File: src/rtl/fir_pkg.sv
// Shared FIR datapath types: default sizes, sample/window typedefs and the
// tap-buffer control state encoding.
package fir_pkg;

  localparam int DATA_WIDTH = 16;
  localparam int NUM_TAPS   = 8;
  localparam int NUM_CH     = 2;
  localparam int DECIM_W    = 4;

  typedef logic [DATA_WIDTH-1:0] sample_t;
  // Index 0 is the newest sample, NUM_TAPS-1 the oldest.
  typedef sample_t   [NUM_TAPS-1:0] chan_win_t;
  typedef chan_win_t [NUM_CH-1:0]   window_t;

  typedef enum logic {
    FILLING   = 1'b0,
    STREAMING = 1'b1
  } ctrl_state_t;

endpackage

File: src/rtl/tap_decim_ctrl.sv
// Fill/decimation control for the tap window buffer: counts valid taps,
// tracks the decimation phase once full and flags accepts that emit a window.
module tap_decim_ctrl #(
  parameter int NUM_TAPS = 8,
  parameter int DECIM_W  = 4,
  parameter int CNT_W    = $clog2(NUM_TAPS + 1)
) (
  input  logic               clk,
  input  logic               rst,
  input  logic               flush,
  input  logic               accept,
  input  logic [DECIM_W-1:0] decim,
  output logic [CNT_W-1:0]   fill_count,
  output logic               emit
);
  import fir_pkg::*;

  ctrl_state_t        state;
  logic [DECIM_W-1:0] phase;
  logic [DECIM_W-1:0] eff;
  logic [DECIM_W:0]   phase_next;
  logic               last_fill;

  // Decide whether the current accept completes a window.
  // NOTE: every signal assigned in always_comb gets a default first, so no
  // path can leave it unassigned and infer a latch.
  always_comb begin
    eff        = (decim == '0) ? DECIM_W'(1) : decim;
    phase_next = {1'b0, phase} + 1'b1;
    last_fill  = (fill_count == CNT_W'(NUM_TAPS - 1));
    emit       = 1'b0;
    if (accept) begin
      if (state == FILLING) emit = last_fill;
      // ">=" also catches a phase left beyond a freshly lowered decim.
      else                  emit = (phase_next >= {1'b0, eff});
    end
  end

  // Fill counter, phase counter and FILLING/STREAMING state.
  // NOTE: sequential state uses non-blocking assignments so every register
  // samples the pre-edge values, independent of statement order.
  always_ff @(posedge clk) begin
    if (rst || flush) begin
      state      <= FILLING;
      fill_count <= '0;
      phase      <= '0;
    end else if (accept) begin
      if (state == FILLING) begin
        fill_count <= fill_count + 1'b1;
        phase      <= '0;
        if (last_fill) state <= STREAMING;
      end else begin
        phase <= emit ? '0 : phase_next[DECIM_W-1:0];
      end
    end
  end

endmodule

File: src/rtl/tap_window_buffer.sv
// Multi-channel tap delay line presenting the last NUM_TAPS samples of each
// channel as a parallel window, with valid/ready handshakes on both sides,
// fill tracking, runtime decimation and synchronous flush.
module tap_window_buffer #(
  parameter int DATA_WIDTH = fir_pkg::DATA_WIDTH,
  parameter int NUM_TAPS   = fir_pkg::NUM_TAPS,
  parameter int NUM_CH     = fir_pkg::NUM_CH,
  parameter int DECIM_W    = fir_pkg::DECIM_W,
  parameter int CNT_W      = $clog2(NUM_TAPS + 1)
) (
  input  logic                                 clk,
  input  logic                                 rst,
  input  logic                                 in_valid,
  output logic                                 in_ready,
  input  logic [NUM_CH*DATA_WIDTH-1:0]         in_data,
  input  logic [DECIM_W-1:0]                   decim,
  input  logic                                 flush,
  output logic                                 win_valid,
  input  logic                                 win_ready,
  output logic [NUM_CH*NUM_TAPS*DATA_WIDTH-1:0] win_data,
  output logic [CNT_W-1:0]                     fill_count
);
  import fir_pkg::*;

  // taps[c][k]: channel c, tap k (0 = newest). Packed so the flat port
  // layout is element (c*NUM_TAPS + k) of DATA_WIDTH bits.
  logic [NUM_CH-1:0][NUM_TAPS-1:0][DATA_WIDTH-1:0] taps;
  logic [NUM_CH-1:0][DATA_WIDTH-1:0]               in_samples;
  logic                                            accept;
  logic                                            emit;

  assign in_samples = in_data;
  // Combinational from win_ready: a taken window frees the taps this cycle.
  assign in_ready   = !flush && (!win_valid || win_ready);
  assign accept     = in_valid && in_ready;
  assign win_data   = taps;

  tap_decim_ctrl #(
    .NUM_TAPS (NUM_TAPS),
    .DECIM_W  (DECIM_W),
    .CNT_W    (CNT_W)
  ) u_ctrl (
    .clk        (clk),
    .rst        (rst),
    .flush      (flush),
    .accept     (accept),
    .decim      (decim),
    .fill_count (fill_count),
    .emit       (emit)
  );

  // Shift every channel by one tap on each accepted sample set.
  // NOTE: the tap array is reset because a flushed or reset window must read
  // as zeros; that costs a reset on every tap flop, which is intended here.
  always_ff @(posedge clk) begin
    if (rst || flush) begin
      taps <= '0;
    end else if (accept) begin
      for (int c = 0; c < NUM_CH; c++) begin
        taps[c] <= {taps[c][NUM_TAPS-2:0], in_samples[c]};
      end
    end
  end

  // Window valid: set by an emitting accept, cleared by a take without emit.
  always_ff @(posedge clk) begin
    if (rst || flush)   win_valid <= 1'b0;
    else if (emit)      win_valid <= 1'b1;
    else if (win_ready) win_valid <= 1'b0;
  end

endmodule

File: config.mk
export PLATFORM = ihp-sg13g2
export DESIGN_NAME = tap_window_buffer
export DESIGN_NICKNAME = d
export VERILOG_FILES = /design/src/rtl/fir_pkg.sv /design/src/rtl/tap_decim_ctrl.sv /design/src/rtl/tap_window_buffer.sv
export SDC_FILE = /design/constraint.sdc
export NUM_CORES = 1
export LEC_CHECK = 0
export ABC_AREA = 1
export ABC_CLOCK_PERIOD_IN_PS = 1190
export BUFFER_PORTS_ARGS = -buffer_cell sg13g2_buf_2
export CORE_AREA = 22 22 247 205
export CTS_CLUSTER_SIZE = 4
export DETAILED_ROUTE_END_ITERATION = 8
export DIE_AREA = 0 0 269 227
export PLACE_DENSITY_LB_ADDON = 0.08
export SYNTH_ARGS = -nofsm -noshare
export SYNTH_HDL_FRONTEND = slang
export SYNTH_SLANG_ARGS = --single-unit
File: constraint.sdc
create_clock -name clk -period 1.19 [get_ports clk]
set_input_delay 0 -clock clk [delete_from_list [all_inputs] [get_ports clk]]
set_output_delay 0 -clock clk [all_outputs]
set_load 0.01 [all_outputs]
# Word-level counts from Yosys, hierarchy flattened
# Index checks and enable logic that the tools add are counted.
# classes
addsub	2
multipliers	0
div_mod_pow	0
magnitude_cmp	1
n_eq_ne	1
n_shift	0
mux	9
n_bitwise	1
reduce_logical	9
# op_table
op	n
$mux 4	3
$mux 1	6
$add 4x1->5 const B	1
$ge 5x4->1	1
$add 4x1->4 const B	1
$eq 4x3->1 const B	1
$logic_not 4->1	1
$logic_and 1x1->1	2
$logic_not 1->1	2
$logic_or 1x1->1	2
$reduce_and 2->1	1
$reduce_bool 2->1	1
$not 1->1	1
# word_totals
regBits	266
latchBits	0
ramBits	0
rom_bits	0
output_inout_bits	262
elab_cells	43
memories	0

# Depth between registers and ports, before layout
# Gate-level depths: netlist of the first run.
# depth
ltp_word	7
ltp_mapped	11

# Modules after synthesis
# Synthesis of the first run repeated with hierarchy kept, for this count alone.
# unflattened
cells_unflattened	1767
hier_area_um2	26914.8
# by_module_without_submodules
mod	instances	cells_each	area_each_um2	seq_area_each_um2
tap_window_buffer	1	1692	25915.1	12590.1
tap_decim_ctrl	1	75	999.7	440.9

# Worst setup path after synthesis of the first run
# Ideal clock, no wire load.
# synth_timing
kind	register to register
startpoint	register win_valid
endpoint	register taps, in the netlist win_data[112]
setup_time_ns	0.123
t_arrival_ns	0.829
required_ns	1.067
slack_ns	0.239
stages_incl_launch_ff	9
n_path_buf	4
synth_period_minus_slack_ns	0.951
cell_sequence	dfrbpq_1 a21oi_2 nand2_2 buf_4 inv_2 buf_8 buf_8 buf_4 a21oi_1
# synth_between
elab_chain_len	4
# synth_rtl
element	line_no	text
from (decl)	tap_window_buffer.sv:18	output logic win_valid,
from (signal assigned)	tap_window_buffer.sv:67	if (rst || flush) win_valid <= 1'b0;
from (signal assigned)	tap_window_buffer.sv:68	else if (emit) win_valid <= 1'b1;
from (signal assigned)	tap_window_buffer.sv:69	else if (win_ready) win_valid <= 1'b0;
$logic_not 1->1	tap_window_buffer.sv:34	assign in_ready = !flush && (!win_valid || win_ready);
$logic_or 1x1->1	tap_window_buffer.sv:34	
$logic_and 1x1->1	tap_window_buffer.sv:34	
net in_ready	tap_window_buffer.sv:14	output logic in_ready,
$logic_and 1x1->1	tap_window_buffer.sv:35	assign accept = in_valid && in_ready;
to (signal, indexed assignment)	tap_window_buffer.sv:60	taps[c] <= {taps[c][NUM_TAPS-2:0], in_samples[c]};
to (decl)	tap_window_buffer.sv:27	logic [NUM_CH-1:0][NUM_TAPS-1:0][DATA_WIDTH-1:0] taps;
# The timed path passes the listed nets, and every way through them passes these cells.
# A chain may end at the register's enable or synchronous reset.

# Final worst setup path of the first run
# layout_timing
startpoint	register win_valid
endpoint	register taps, in the netlist win_data[108]
# layout_between
elab_chain_len	4
# layout_rtl
element	line_no
$logic_not 1->1	tap_window_buffer.sv:34
$logic_or 1x1->1	tap_window_buffer.sv:34
$logic_and 1x1->1	tap_window_buffer.sv:34
$logic_and 1x1->1	tap_window_buffer.sv:35
# Every way passes these cells.

==> impl_results.md, run 1 <==
* Failing checks: fanout limit
* Pre-Repair DR Iteration Count at 4
* Crit. End Element: flip-flop
* Area leader, netlist: dfrbpq_1
* Root buffer cell: buf_8
* FMAX at 905 MHz
* Final setup violation count at 0
* CTS Buf Count at 84
* DRT Wirelength at 48,000 um
* Inserted Diodes at 0
* Leak Pwr at 925 nW
* Fillers at 1,750
* Clock Tree Buf Depth at 3
* Die X-Extent at 269 um
* Worst-margin pin slew at 221 ps
* Largest cells by area after synthesis: dfrbpq_1, a21oi_1, o21ai_1
* Xor and xnor area share after synthesis at 0.00219
* Share of the synthesized area in the top cell type at 0.654
* Netlist Area Pre-Place at 19,900 um2
* Mean Syn Cell Area at 18.7 um2
* Routability congestion estimate at 0.586
* DR vias at 9,487
* WL per Instance at 25.9 um
* R2r worst-path depth at 7
* Largest family of logic cells by synthesized area: compound AO/OA/AOI/OAI gates
* Initial antenna violation count at 0
* WS Path Type: flip-flop to flip-flop
* Multi-input logic area at 5180 um2
* # IOs at 303
* Yosys reg bits at 266
* Htree depth at 4
* DRC at 0
* Sink Count at 266
* PD cells at 970 nW/um2
* CP peak stage delay at 190 ps
* Via/cell ratio at 5.13
* Ys Warns at 1
* Gr usage total at 0.102
* Fin. max-slew vios at 0
* Die Y at 227 um
* Largest net degree at the start of global routing at 17
* Post-synthesis mux area share at 0
* Tcrit/Tclk final at 0.929
* Post-Synthesis Cells at 1,065
* Final ANT Viol Nets at 0
* Max cap viols at 0
* Skew-Pair Late Insertion Delay at 390 ps
* Site Rows at 48
* Setup Buffers After CTS at 0
* Netlist cell types at 24
* Nets at 1,879
* Final hold violations at 0
* Register area share after synthesis at 0.654
* Arrival @ worst endpoint at 1370 ps
* Crit-path cells: a21oi_2 -> nand2_2 -> buf_4 -> buf_4 -> buf_1 -> buf_1 -> a21oi_1
* Final Skew at 7.49 ps
* Compound-Gate Fraction of Synth Area at 0.239
* CTS tree: done
* Port Buffer Count at 302
* TAP cells at 0
* Peak VDD IR at 18.6 mV
* Hpwl dp at 37,100 um
* CP Launch Type: flip-flop
* Hold path cells at 5
* Register area at 13,000 um2
* Post-route setup TNS at 0 ps
* Max-fanout violation count at 1
* Core Area at 40,800 um2
* Grt ovf at 0
* Crit-path slowest cell: dfrbpq_1
* Vias in the first global route at 9,807
* Global-route wire length before repair at 71,100 um
* Post-route minimum period at 1110 ps
* Hold crit path type: primary input to flip-flop
* Status: finished with violations
* Simple-Gate Fraction of Synth Area at 0.0191
* Hold_ws at 30.2 ps
* Share of cells above drive strength 1 at 0.251
* CP max FO at 8
* Initial Util at 0.489
* Area growth, synth to finish at 51.8%
* Die area at 61,100 um2
* RSZ-0062 raised after global routing: no
* Clk slew on worst S/H paths at 20 ps
* Slew headroom at 0.912
* Drt first-iter violations at 440
* Worst path required time at 1450 ps
* FF-to-FF setup slack at 80 ps
==> what timing repair did <==
| action | in CTS | in global routing |
|---|---|---|
| hold buffers | 36 | 0 |
| hold endpoints to repair | 36 | 0 |
| endpoints found under the setup margin | 0 | 7 |
| resized for setup | 0 | 3 |
==> placed cells by master (no fill, tap or decap), drive strengths merged <==
cell,instances
nand3b,1
dlygate4sd3,36
buf,573
xnor2,2
o21ai,259
nand2b,2
nand3,6
nand2,17
xor2,1
nor2b,3
tiehi,266
dfrbpq,266
inv,139
nor3,4
nor2,9
nand4,1
a21oi,265
==> synthesized netlist by cell type (all sizes together) <==
| cell type | n |
|---|---|
| xor2 | 1 |
| o21ai | 259 |
| buf | 90 |
| inv | 138 |
| nor2b | 3 |
| nand2b | 2 |
| a21oi | 265 |
| nand3 | 6 |
| xnor2 | 2 |
| nor3 | 4 |
| dfrbpq | 266 |
| nand4 | 1 |
| tiehi | 1 |
| nand2 | 17 |
| nor2 | 9 |
| nand3b | 1 |
==> logic make-up (layout without fill, tap and decap cells) <==
group                     count (synthesis)  count (layout)
buffers and inverters                   228             748
xor gates and xnor gates                  3               3
AOI/OAI and AO/OA                       524             524
and+or+nand+nor                          43              43
DFF                                     266             266
other                                     1             266
==> final timing paths <==
path / start / endpoint
setup / recovery: win_valid / win_data[108]
hold / removal: flush / win_data[28]
setup reg to reg: win_valid / win_data[108]
hold reg to reg: win_data[126] / win_data[126]
==> critical path, delay by kind of cell, from the launching register on <==
kind / cells / cell delay, ps
flops: 1 / 190
buf+inv: 4 / 570
simple gates: 1 / 40
compound gates: 2 / 160
==> registers in the layout, summed over array words and instances (netlist names) <==
signal,cells
u_ctrl.state,1
win_valid,1
u_ctrl.fill_count,4
u_ctrl.phase,4
win_data,256
==> layer usage <==
metal | wire [um] | share of wire | global-route usage
Metal2 | 25800 | 0.54 | 0.250
Metal4 | 720 | 0.015 | 0.00186
Metal5 | 0 | 0 | 0
Metal3 | 21400 | 0.45 | 0.165
==> power by group <==
group | switching (mW) | internal, mW | total (mW)
Sequential | 0.119 | 12.5 | 12.6
Clock | 3.89 | 11.7 | 15.6
Combinational | 0.700 | 0.458 | 1.16
==> area by class of cell <==
type | instances | area share
flip-flops and latches | 266 | 0.431
multi-input cells | 570 | 0.171
repair buffers | 512 | 0.164
clock buffers | 97 | 0.145
tie cells | 266 | 0.0639
inverters | 138 | 0.0250
clock inverters | 1 | 0.000240
==> through the flow <==
stage / cells / utilization / area (um2) / power, mW / setup slack, ps
final: 1850 / 0.742 / 30200 / 29.3 / 84.4
after global routing: 1850 / 0.742 / 30200 / 30.0 / 5.32
after global placement: 1714 / 0.619 / 25200 / 13.7 / 80.9
after CTS: 1850 / 0.742 / 30200 / 29.4 / 37.6
after detailed placement: 1716 / 0.620 / 25300 / 13.7 / 32.6
after floorplan: 1330 / - / 21800 / 13.2 / 239
Note: power is estimated with default switching activity, not from simulation.
==> inputs of run 2 (changes only) <==
Settings changed: CELL_PAD_IN_SITES_DETAIL_PLACEMENT from default to 1, CELL_PAD_IN_SITES_GLOBAL_PLACEMENT from default to 2, CORE_AREA 22 22 247 205 to 22 22 290 240, CTS_CLUSTER_DIAMETER from default to 40, DIE_AREA 0 0 269 227 to 0 0 312 262, MAX_ROUTING_LAYER from default to Metal4.
==> run 2 against run 1 <==
Net effect:
- the run still ends with fanout limit unresolved
- fmax increased by 0.98%
- critical path depth rose by 2
- core utilization decreased by 22 points
- cell count grew 0.76%
- power is 0.79% higher
- first-iteration DRC count shrank 27%
- sequential cell count did not move
- largest cell class unchanged
- largest power group unchanged
==> impl_results.md, run 2 (same netlist as run 1, synthesis figures left out) <==
* Worst-margin pin slew at 180 ps (-41.6 ps)
* DRC at 0 (unchanged)
* Setup Buffers After CTS at 0 (unchanged)
* Die X-Extent at 312 um (+16%)
* Peak VDD IR at 29.6 mV (+59%)
* Site Rows at 57 (+19%)
* WL Metal3 at 24,300 um (+13%)
* Sw Pwr at 4.86 mW (+3.4%)
* Switching share of power at 0.164 (+0.00409)
* Global-route wire length before repair at 77,800 um (+9.4%)
* Via/cell ratio at 5.01 (-2.3%)
* Tcrit/Tclk final at 0.920 (-0.00904)
* Area growth, synth to finish at 52.4%
* Final hold violations at 0 (unchanged)
* Metal2 Routed Length at 27,100 um (+5.0%)
* Final ANT Viol Nets at 0 (unchanged)
* Clk slew on worst S/H paths at 20 ps (about the same)
* Initial Util at 0.345 (-0.144)
* RSZ-0062 raised after global routing: no
* CTS Buf Count at 91 (+8.3%)
* Fillers at 3,763 (+120%)
* Final setup violation count at 0 (unchanged)
* Arrival @ worst endpoint at 1360 ps (about the same)
* Crit. End Element: flip-flop
* Slew headroom at 0.928 (+0.0166)
* Die area at 81,700 um2 (+34%)
* Commonest non-fill, non-tap cell in the layout: buf_2
* Grt ovf at 0 (unchanged)
* Final Skew at 3.45 ps (-4.04 ps)
* Fin. max-slew vios at 0 (unchanged)
* Worst path required time at 1450 ps (about the same)
* Routability congestion estimate at 0.702 (+20%)
* Gr usage total at 0.115 (+0.0133)
* Sink Count at 266 (unchanged)
* Register share of total power at 0.425 (-0.004)
* Comb pwr share at 0.040 (about the same)
* FMAX at 913 MHz (+0.98%)
* Max reg flops at 256 (unchanged)
* DR vias at 9,338 (-1.6%)
* Nets at 1,880 (+0.053%)
* Largest net degree at the start of global routing at 17 (unchanged)
* Pre-Repair DR Iteration Count at 4 (unchanged)
* Clock Tree Buf Depth at 3 (unchanged)
* Max-fanout violation count at 1 (unchanged)
* Skew-Pair Late Insertion Delay at 390 ps (about the same)
* Final setup margin at 95.2 ps (+10.8 ps)
* Inserted Diodes at 0 (unchanged)
* Htree depth at 4 (unchanged)
* PD cells at 974 nW/um2 (+0.35%)
* # IOs at 303 (unchanged)
* Hpwl dp at 41,400 um (+11%)
* Hold crit path type: primary input to flip-flop
* TAP cells at 0 (unchanged)
* Core Area at 57,700 um2 (+42%)
* Port Buffer Count at 302 (unchanged)
* Failing checks: fanout limit
* Initial antenna violation count at 0 (unchanged)
* Max layer used: Metal4
* WS Path Type: flip-flop to flip-flop
* Post-route setup TNS at 0 ps (unchanged)
* Metal4 WL at 523 um (-27%)
* Drt first-iter violations at 323 (-27%)
* CP Launch Type: flip-flop
* Post-placement setup slack at -165 ps (-197 ps)
* Post-route minimum period at 1090 ps (-10.8 ps)
* Max cap viols at 0 (unchanged)
* CP max FO at 8 (unchanged)
* Vias in the first global route at 10.5k (+6.7%)
* Int Power at 24.7 mW (+0.30%)
* Die Y at 262 um (+15%)
* Root buffer cell: buf_8
* Leak Pwr at 1790 nW (+93%)
* CTS tree: done
* WL per Instance at 27.8 um (+7.3%)
* Clk pwr share at 0.535 (+0.003)
* Status: finished with violations
* Most frequent cells in the layout: buf_2, tiehi, a21oi_1, dfrbpq_1, o21ai_1
* DRT Wirelength at 51,900 um (+8.2%)
* Share of cells above drive strength 1 at 0.260 (+0.00938)
[run 2: cell count changes in the layout (fill, tap and decap cells not counted), sizes merged]
| cell | change |
|---|---|
| buf | -6 |
| inv | +20 |
[run 2: path summary, 6_finish.rpt]
| check | start | to | slack, ps | cells after the start |
|---|---|---|---|---|
| worst max-delay path | win_valid | win_data[43] | 100 | 9 |
| worst min-delay path | decim[2] | win_valid | 50 | 7 |
| worst max register to register | win_valid | win_data[43] | 100 | 9 |
| worst min register to register | win_data[126] | win_data[126] | 290 | 2 |
[run 2: what timing repair did]
item | CTS | global route
cloned | 0 | 0
hold buffers | 36 | 0
resized for setup | 4 | 12
pin swaps | 0 | 0
hold endpoints to repair | 36 | 0
endpoints found under the setup margin | 9 | 33
[run 2: worst max-delay path, cell delays in order (launching register included)]
cell and delay (ps):
dfrbpq_2 190, a21oi_2 70, nand2_2 60, buf_8 100
buf_4 110, buf_4 110, buf_4 90, buf_4 100
o21ai_1 60, a21oi_1 80
[run 2: through the flow]
| step | instances | power [mW] | hold WS [ps] | cell area [um2] | utilization |
|---|---|---|---|---|---|
| floorplan | 1330 | 13.2 | 30.0 | 21800 | - |
| global placement | 1709 | 13.7 | 207 | 25200 | 0.437 |
| detailed placement | 1710 | 13.8 | 213 | 25200 | 0.437 |
| CTS | 1864 | 29.7 | 27.7 | 30300 | 0.526 |
| global route | 1864 | 30.3 | 55.1 | 30400 | 0.526 |
| finish | 1864 | 29.6 | 46.6 | 30400 | 0.526 |
[run 2: power by group through the flow]
stage | logic (mW) | registers (mW) | clock network [mW]
2_1_floorplan | 0.529 | 12.7 | 0
3_3_place_gp | 1.08 | 12.7 | 0
3_5_place_dp | 1.09 | 12.7 | 0
4_1_cts | 1.18 | 12.6 | 16.0
5_1_grt | 1.32 | 12.6 | 16.4
6_report | 1.17 | 12.6 | 15.8
[run 2: final cells by class]
type | instances | area [um2] | area share
clock buffers | 97 | 4380 | 0.144
multi-input cells | 570 | 5180 | 0.171
flip-flops and latches | 266 | 13000 | 0.429
repair buffers | 506 | 4950 | 0.163
tie cells | 266 | 1930 | 0.0636
clock inverters | 21 | 131 | 0.00430
inverters | 138 | 758 | 0.0250
[run 2: layer usage]
metal | global-route usage | vias up
Metal1 | - | 5155
Metal2 | 0.196 | 4145
Metal3 | 0.142 | 38
Metal4 | 0 | 0
Metal5 | - | -
==> inputs of run 3 (changes only) <==
Settings changed: ABC_CLOCK_PERIOD_IN_PS 1190 to 1300, CORE_AREA 22 22 290 240 to 22 22 279 231, DIE_AREA 0 0 312 262 to 0 0 301 253.
Clock period 1.19 ns to 1.3 ns, I/O delays scaled along.
==> run 3 against run 2 <==
Net effect:
- the run still ends with fanout limit unresolved
- final area is 0.73% lower
- fmax fell by 9.0%
- first-iteration DRC count rose by 0.62%
- critical path depth down 1
- critical endpoint is now win_data[118]
- clock power decreased by 8%
- largest cell class unchanged
- highest routed layer unchanged
- clock skew grew 2.1 ps
==> impl_results.md, run 3 (same netlist as run 1, synthesis figures left out) <==
* Core Area at 53,400 um2 (-7.5%)
* DRT Wirelength at 51,900 um (about the same)
* Total power at 27.0 mW (-8.5%)
* Number of buffers and inverters on the critical path at 4 (-1)
* CP Launch Type: flip-flop
* CTS Buf Count at 90 (-1.1%)
* Final Skew at 5.58 ps (+2.13 ps)
* Clock Tree Buf Depth at 3 (unchanged)
* Crit-path cells: a21oi_2 -> nand2_2 -> inv_2 -> buf_8 -> buf_4 -> buf_1 -> o21ai_1 -> a21oi_1
* Hold path cells at 5 (-2)
* Nets at 1,872 (-0.43%)
* Worst path required time at 1560 ps (+110 ps)
* Crit. End Element: flip-flop
* Htree depth at 4 (unchanged)
* CP peak stage delay at 190 ps (about the same)
* Hpwl dp at 41,000 um (-0.93%)
* Clk pwr share at 0.536 (about the same)
* RSZ-0062 raised after global routing: no
* TAP cells at 0 (unchanged)
* DR vias at 9,276 (-0.66%)
* Routability congestion estimate at 0.692 (-1.4%)
* Status: finished with violations
* Inserted Diodes at 0 (unchanged)
* Port Buffer Count at 302 (unchanged)
* Switching share of power at 0.165 (+0.000481)
* Final ANT Viol Nets at 0 (unchanged)
* Gr usage total at 0.122 (+0.00691)
* Global-route wire length before repair at 76,800 um (-1.3%)
* Site Rows at 55 (-3.5%)
* WL per Instance at 28.0 um (+0.62%)
* Post-route minimum period at 1200 ps (+109 ps)
* Hold_ws at 11.9 ps (-34.7 ps)
* Final hold violations at 0 (unchanged)
* Arrival @ worst endpoint at 1460 ps (+100 ps)
* Largest net degree at the start of global routing at 17 (unchanged)
* Commonest non-fill, non-tap cell in the layout: buf_2
* DRC at 0 (unchanged)
* Area growth, synth to finish at 51.3%
* Failing checks: fanout limit
* Initial Util at 0.373 (+0.0279)
* Worst path depth at 8 (-1)
* Comb pwr share at 0.039 (about the same)
* Sw Pwr at 4.46 mW (-8.3%)
* Tcrit/Tclk final at 0.926 (+0.00589)
* Cell family with most CP delay: buffers and inverters
* Sink Count at 266 (unchanged)
* Crit-path slowest cell: dfrbpq_1
* Die area at 76,200 um2 (-6.8%)
* Register share of total power at 0.426 (about the same)
* R2r worst-path depth at 8 (-1)
* Final setup violation count at 0 (unchanged)
* WS Path Type: flip-flop to flip-flop
* Peak VDD IR at 29.3 mV (-1.0%)
* CP max FO at 8 (unchanged)
* CTS tree: done
* Skew-Pair Late Insertion Delay at 390 ps (about the same)
* PD cells at 897 nW/um2 (-7.9%)
* Clk slew on worst S/H paths at 20 ps (about the same)
* Share of cells above drive strength 1 at 0.249 (-0.0115)
* Fin. max-slew vios at 0 (unchanged)
* Die X-Extent at 301 um (-3.5%)
* Int Power at 22.6 mW (-8.6%)
* FMAX at 831 MHz (-9.0%)
* Initial antenna violation count at 0 (unchanged)
* Worst-margin pin slew at 226 ps (+46.5 ps)
* Pre-Repair DR Iteration Count at 4 (unchanged)
* Setup Buffers After CTS at 0 (unchanged)
* Grt ovf at 0 (unchanged)
* Root buffer cell: buf_8
* Slew headroom at 0.910 (-0.0186)
* FF-to-FF setup slack at 100 ps (about the same)
* Leak Pwr at 1530 nW (-15%)
* Drt first-iter violations at 325 (+0.62%)
* Max cap viols at 0 (unchanged)
* Fillers at 3,418 (-9.2%)
* Max reg flops at 256 (unchanged)
* Max-fanout violation count at 1 (unchanged)
* Vias in the first global route at 10.3k (-1.5%)
* Via/cell ratio at 5.00 (-0.13%)
* Most frequent cells in the layout: buf_2, dfrbpq_1, tiehi
* # IOs at 303 (unchanged)
* Hold crit path type: primary input to flip-flop
* Die Y at 253 um (-3.4%)
-- run 3: cell count changes in the layout (fill, tap and decap cells not counted), sizes merged --
cell | before | now
buf | 567 | 560
inv | 159 | 156
-- run 3: worst reg2reg max path: cells and delay by family, from the launching register on --
| kind | cells | stage delay [ps] |
|---|---|---|
| AOI/OAI and AO/OA | 3 | 270 |
| buffers and inverters | 4 | 480 |
| DFF | 1 | 190 |
| and+or+nand+nor | 1 | 130 |
-- run 3: power by group through the flow --
stage | logic, mW | registers (mW) | clock network (mW)
2_1_floorplan | 0.485 | 11.6 | 0
3_3_place_gp | 0.951 | 11.6 | 0
3_5_place_dp | 0.971 | 11.6 | 0
4_1_cts | 1.05 | 11.5 | 14.6
5_1_grt | 1.17 | 11.5 | 15.0
6_report | 1.04 | 11.5 | 14.5
-- run 3: final timing paths --
| kind | startpoint | to |
|---|---|---|
| worst min register to register | win_data[126] | win_data[126] |
| worst min-delay path | rst | win_data[199] |
| worst max register to register | win_valid | win_data[118] |
| worst max-delay path | win_valid | win_data[118] |
-- run 3: stage by stage --
stage	setup slack, ps	area, um2	util	TNS [ps]	instances
global route	1.66	30100	0.565	0	1854
global placement	102	25000	0.469	0	1700
floorplan	349	21800	-	0	1330
detailed placement	-226	25100	0.469	-2210	1703
finish	96.3	30100	0.565	0	1854
CTS	67.8	30100	0.565	0	1854
-- run 3: layout make-up --
type	count	area, um2	area share
multi-input cells	570	5180	0.172
inverters	138	755	0.0250
flip-flops and latches	266	13000	0.432
tie cells	266	1930	0.0640
clock buffers	97	4380	0.145
repair buffers	499	4750	0.158
clock inverters	18	112	0.00373
-- run 3: repair_timing --
item,CTS,global route
setup endpoints to repair,0,4
gates resized for setup,0,2
hold buffers,36,0
hold endpoints to repair,38,0
-- run 3: per-layer routing --
metal	part of all wire	track usage	wire length (um)	up-vias
Metal4	0.0039	0	203	0
Metal1	-	-	-	5125
Metal5	0	-	0	-
Metal2	0.54	0.211	27900	4115
Metal3	0.46	0.148	23800	36
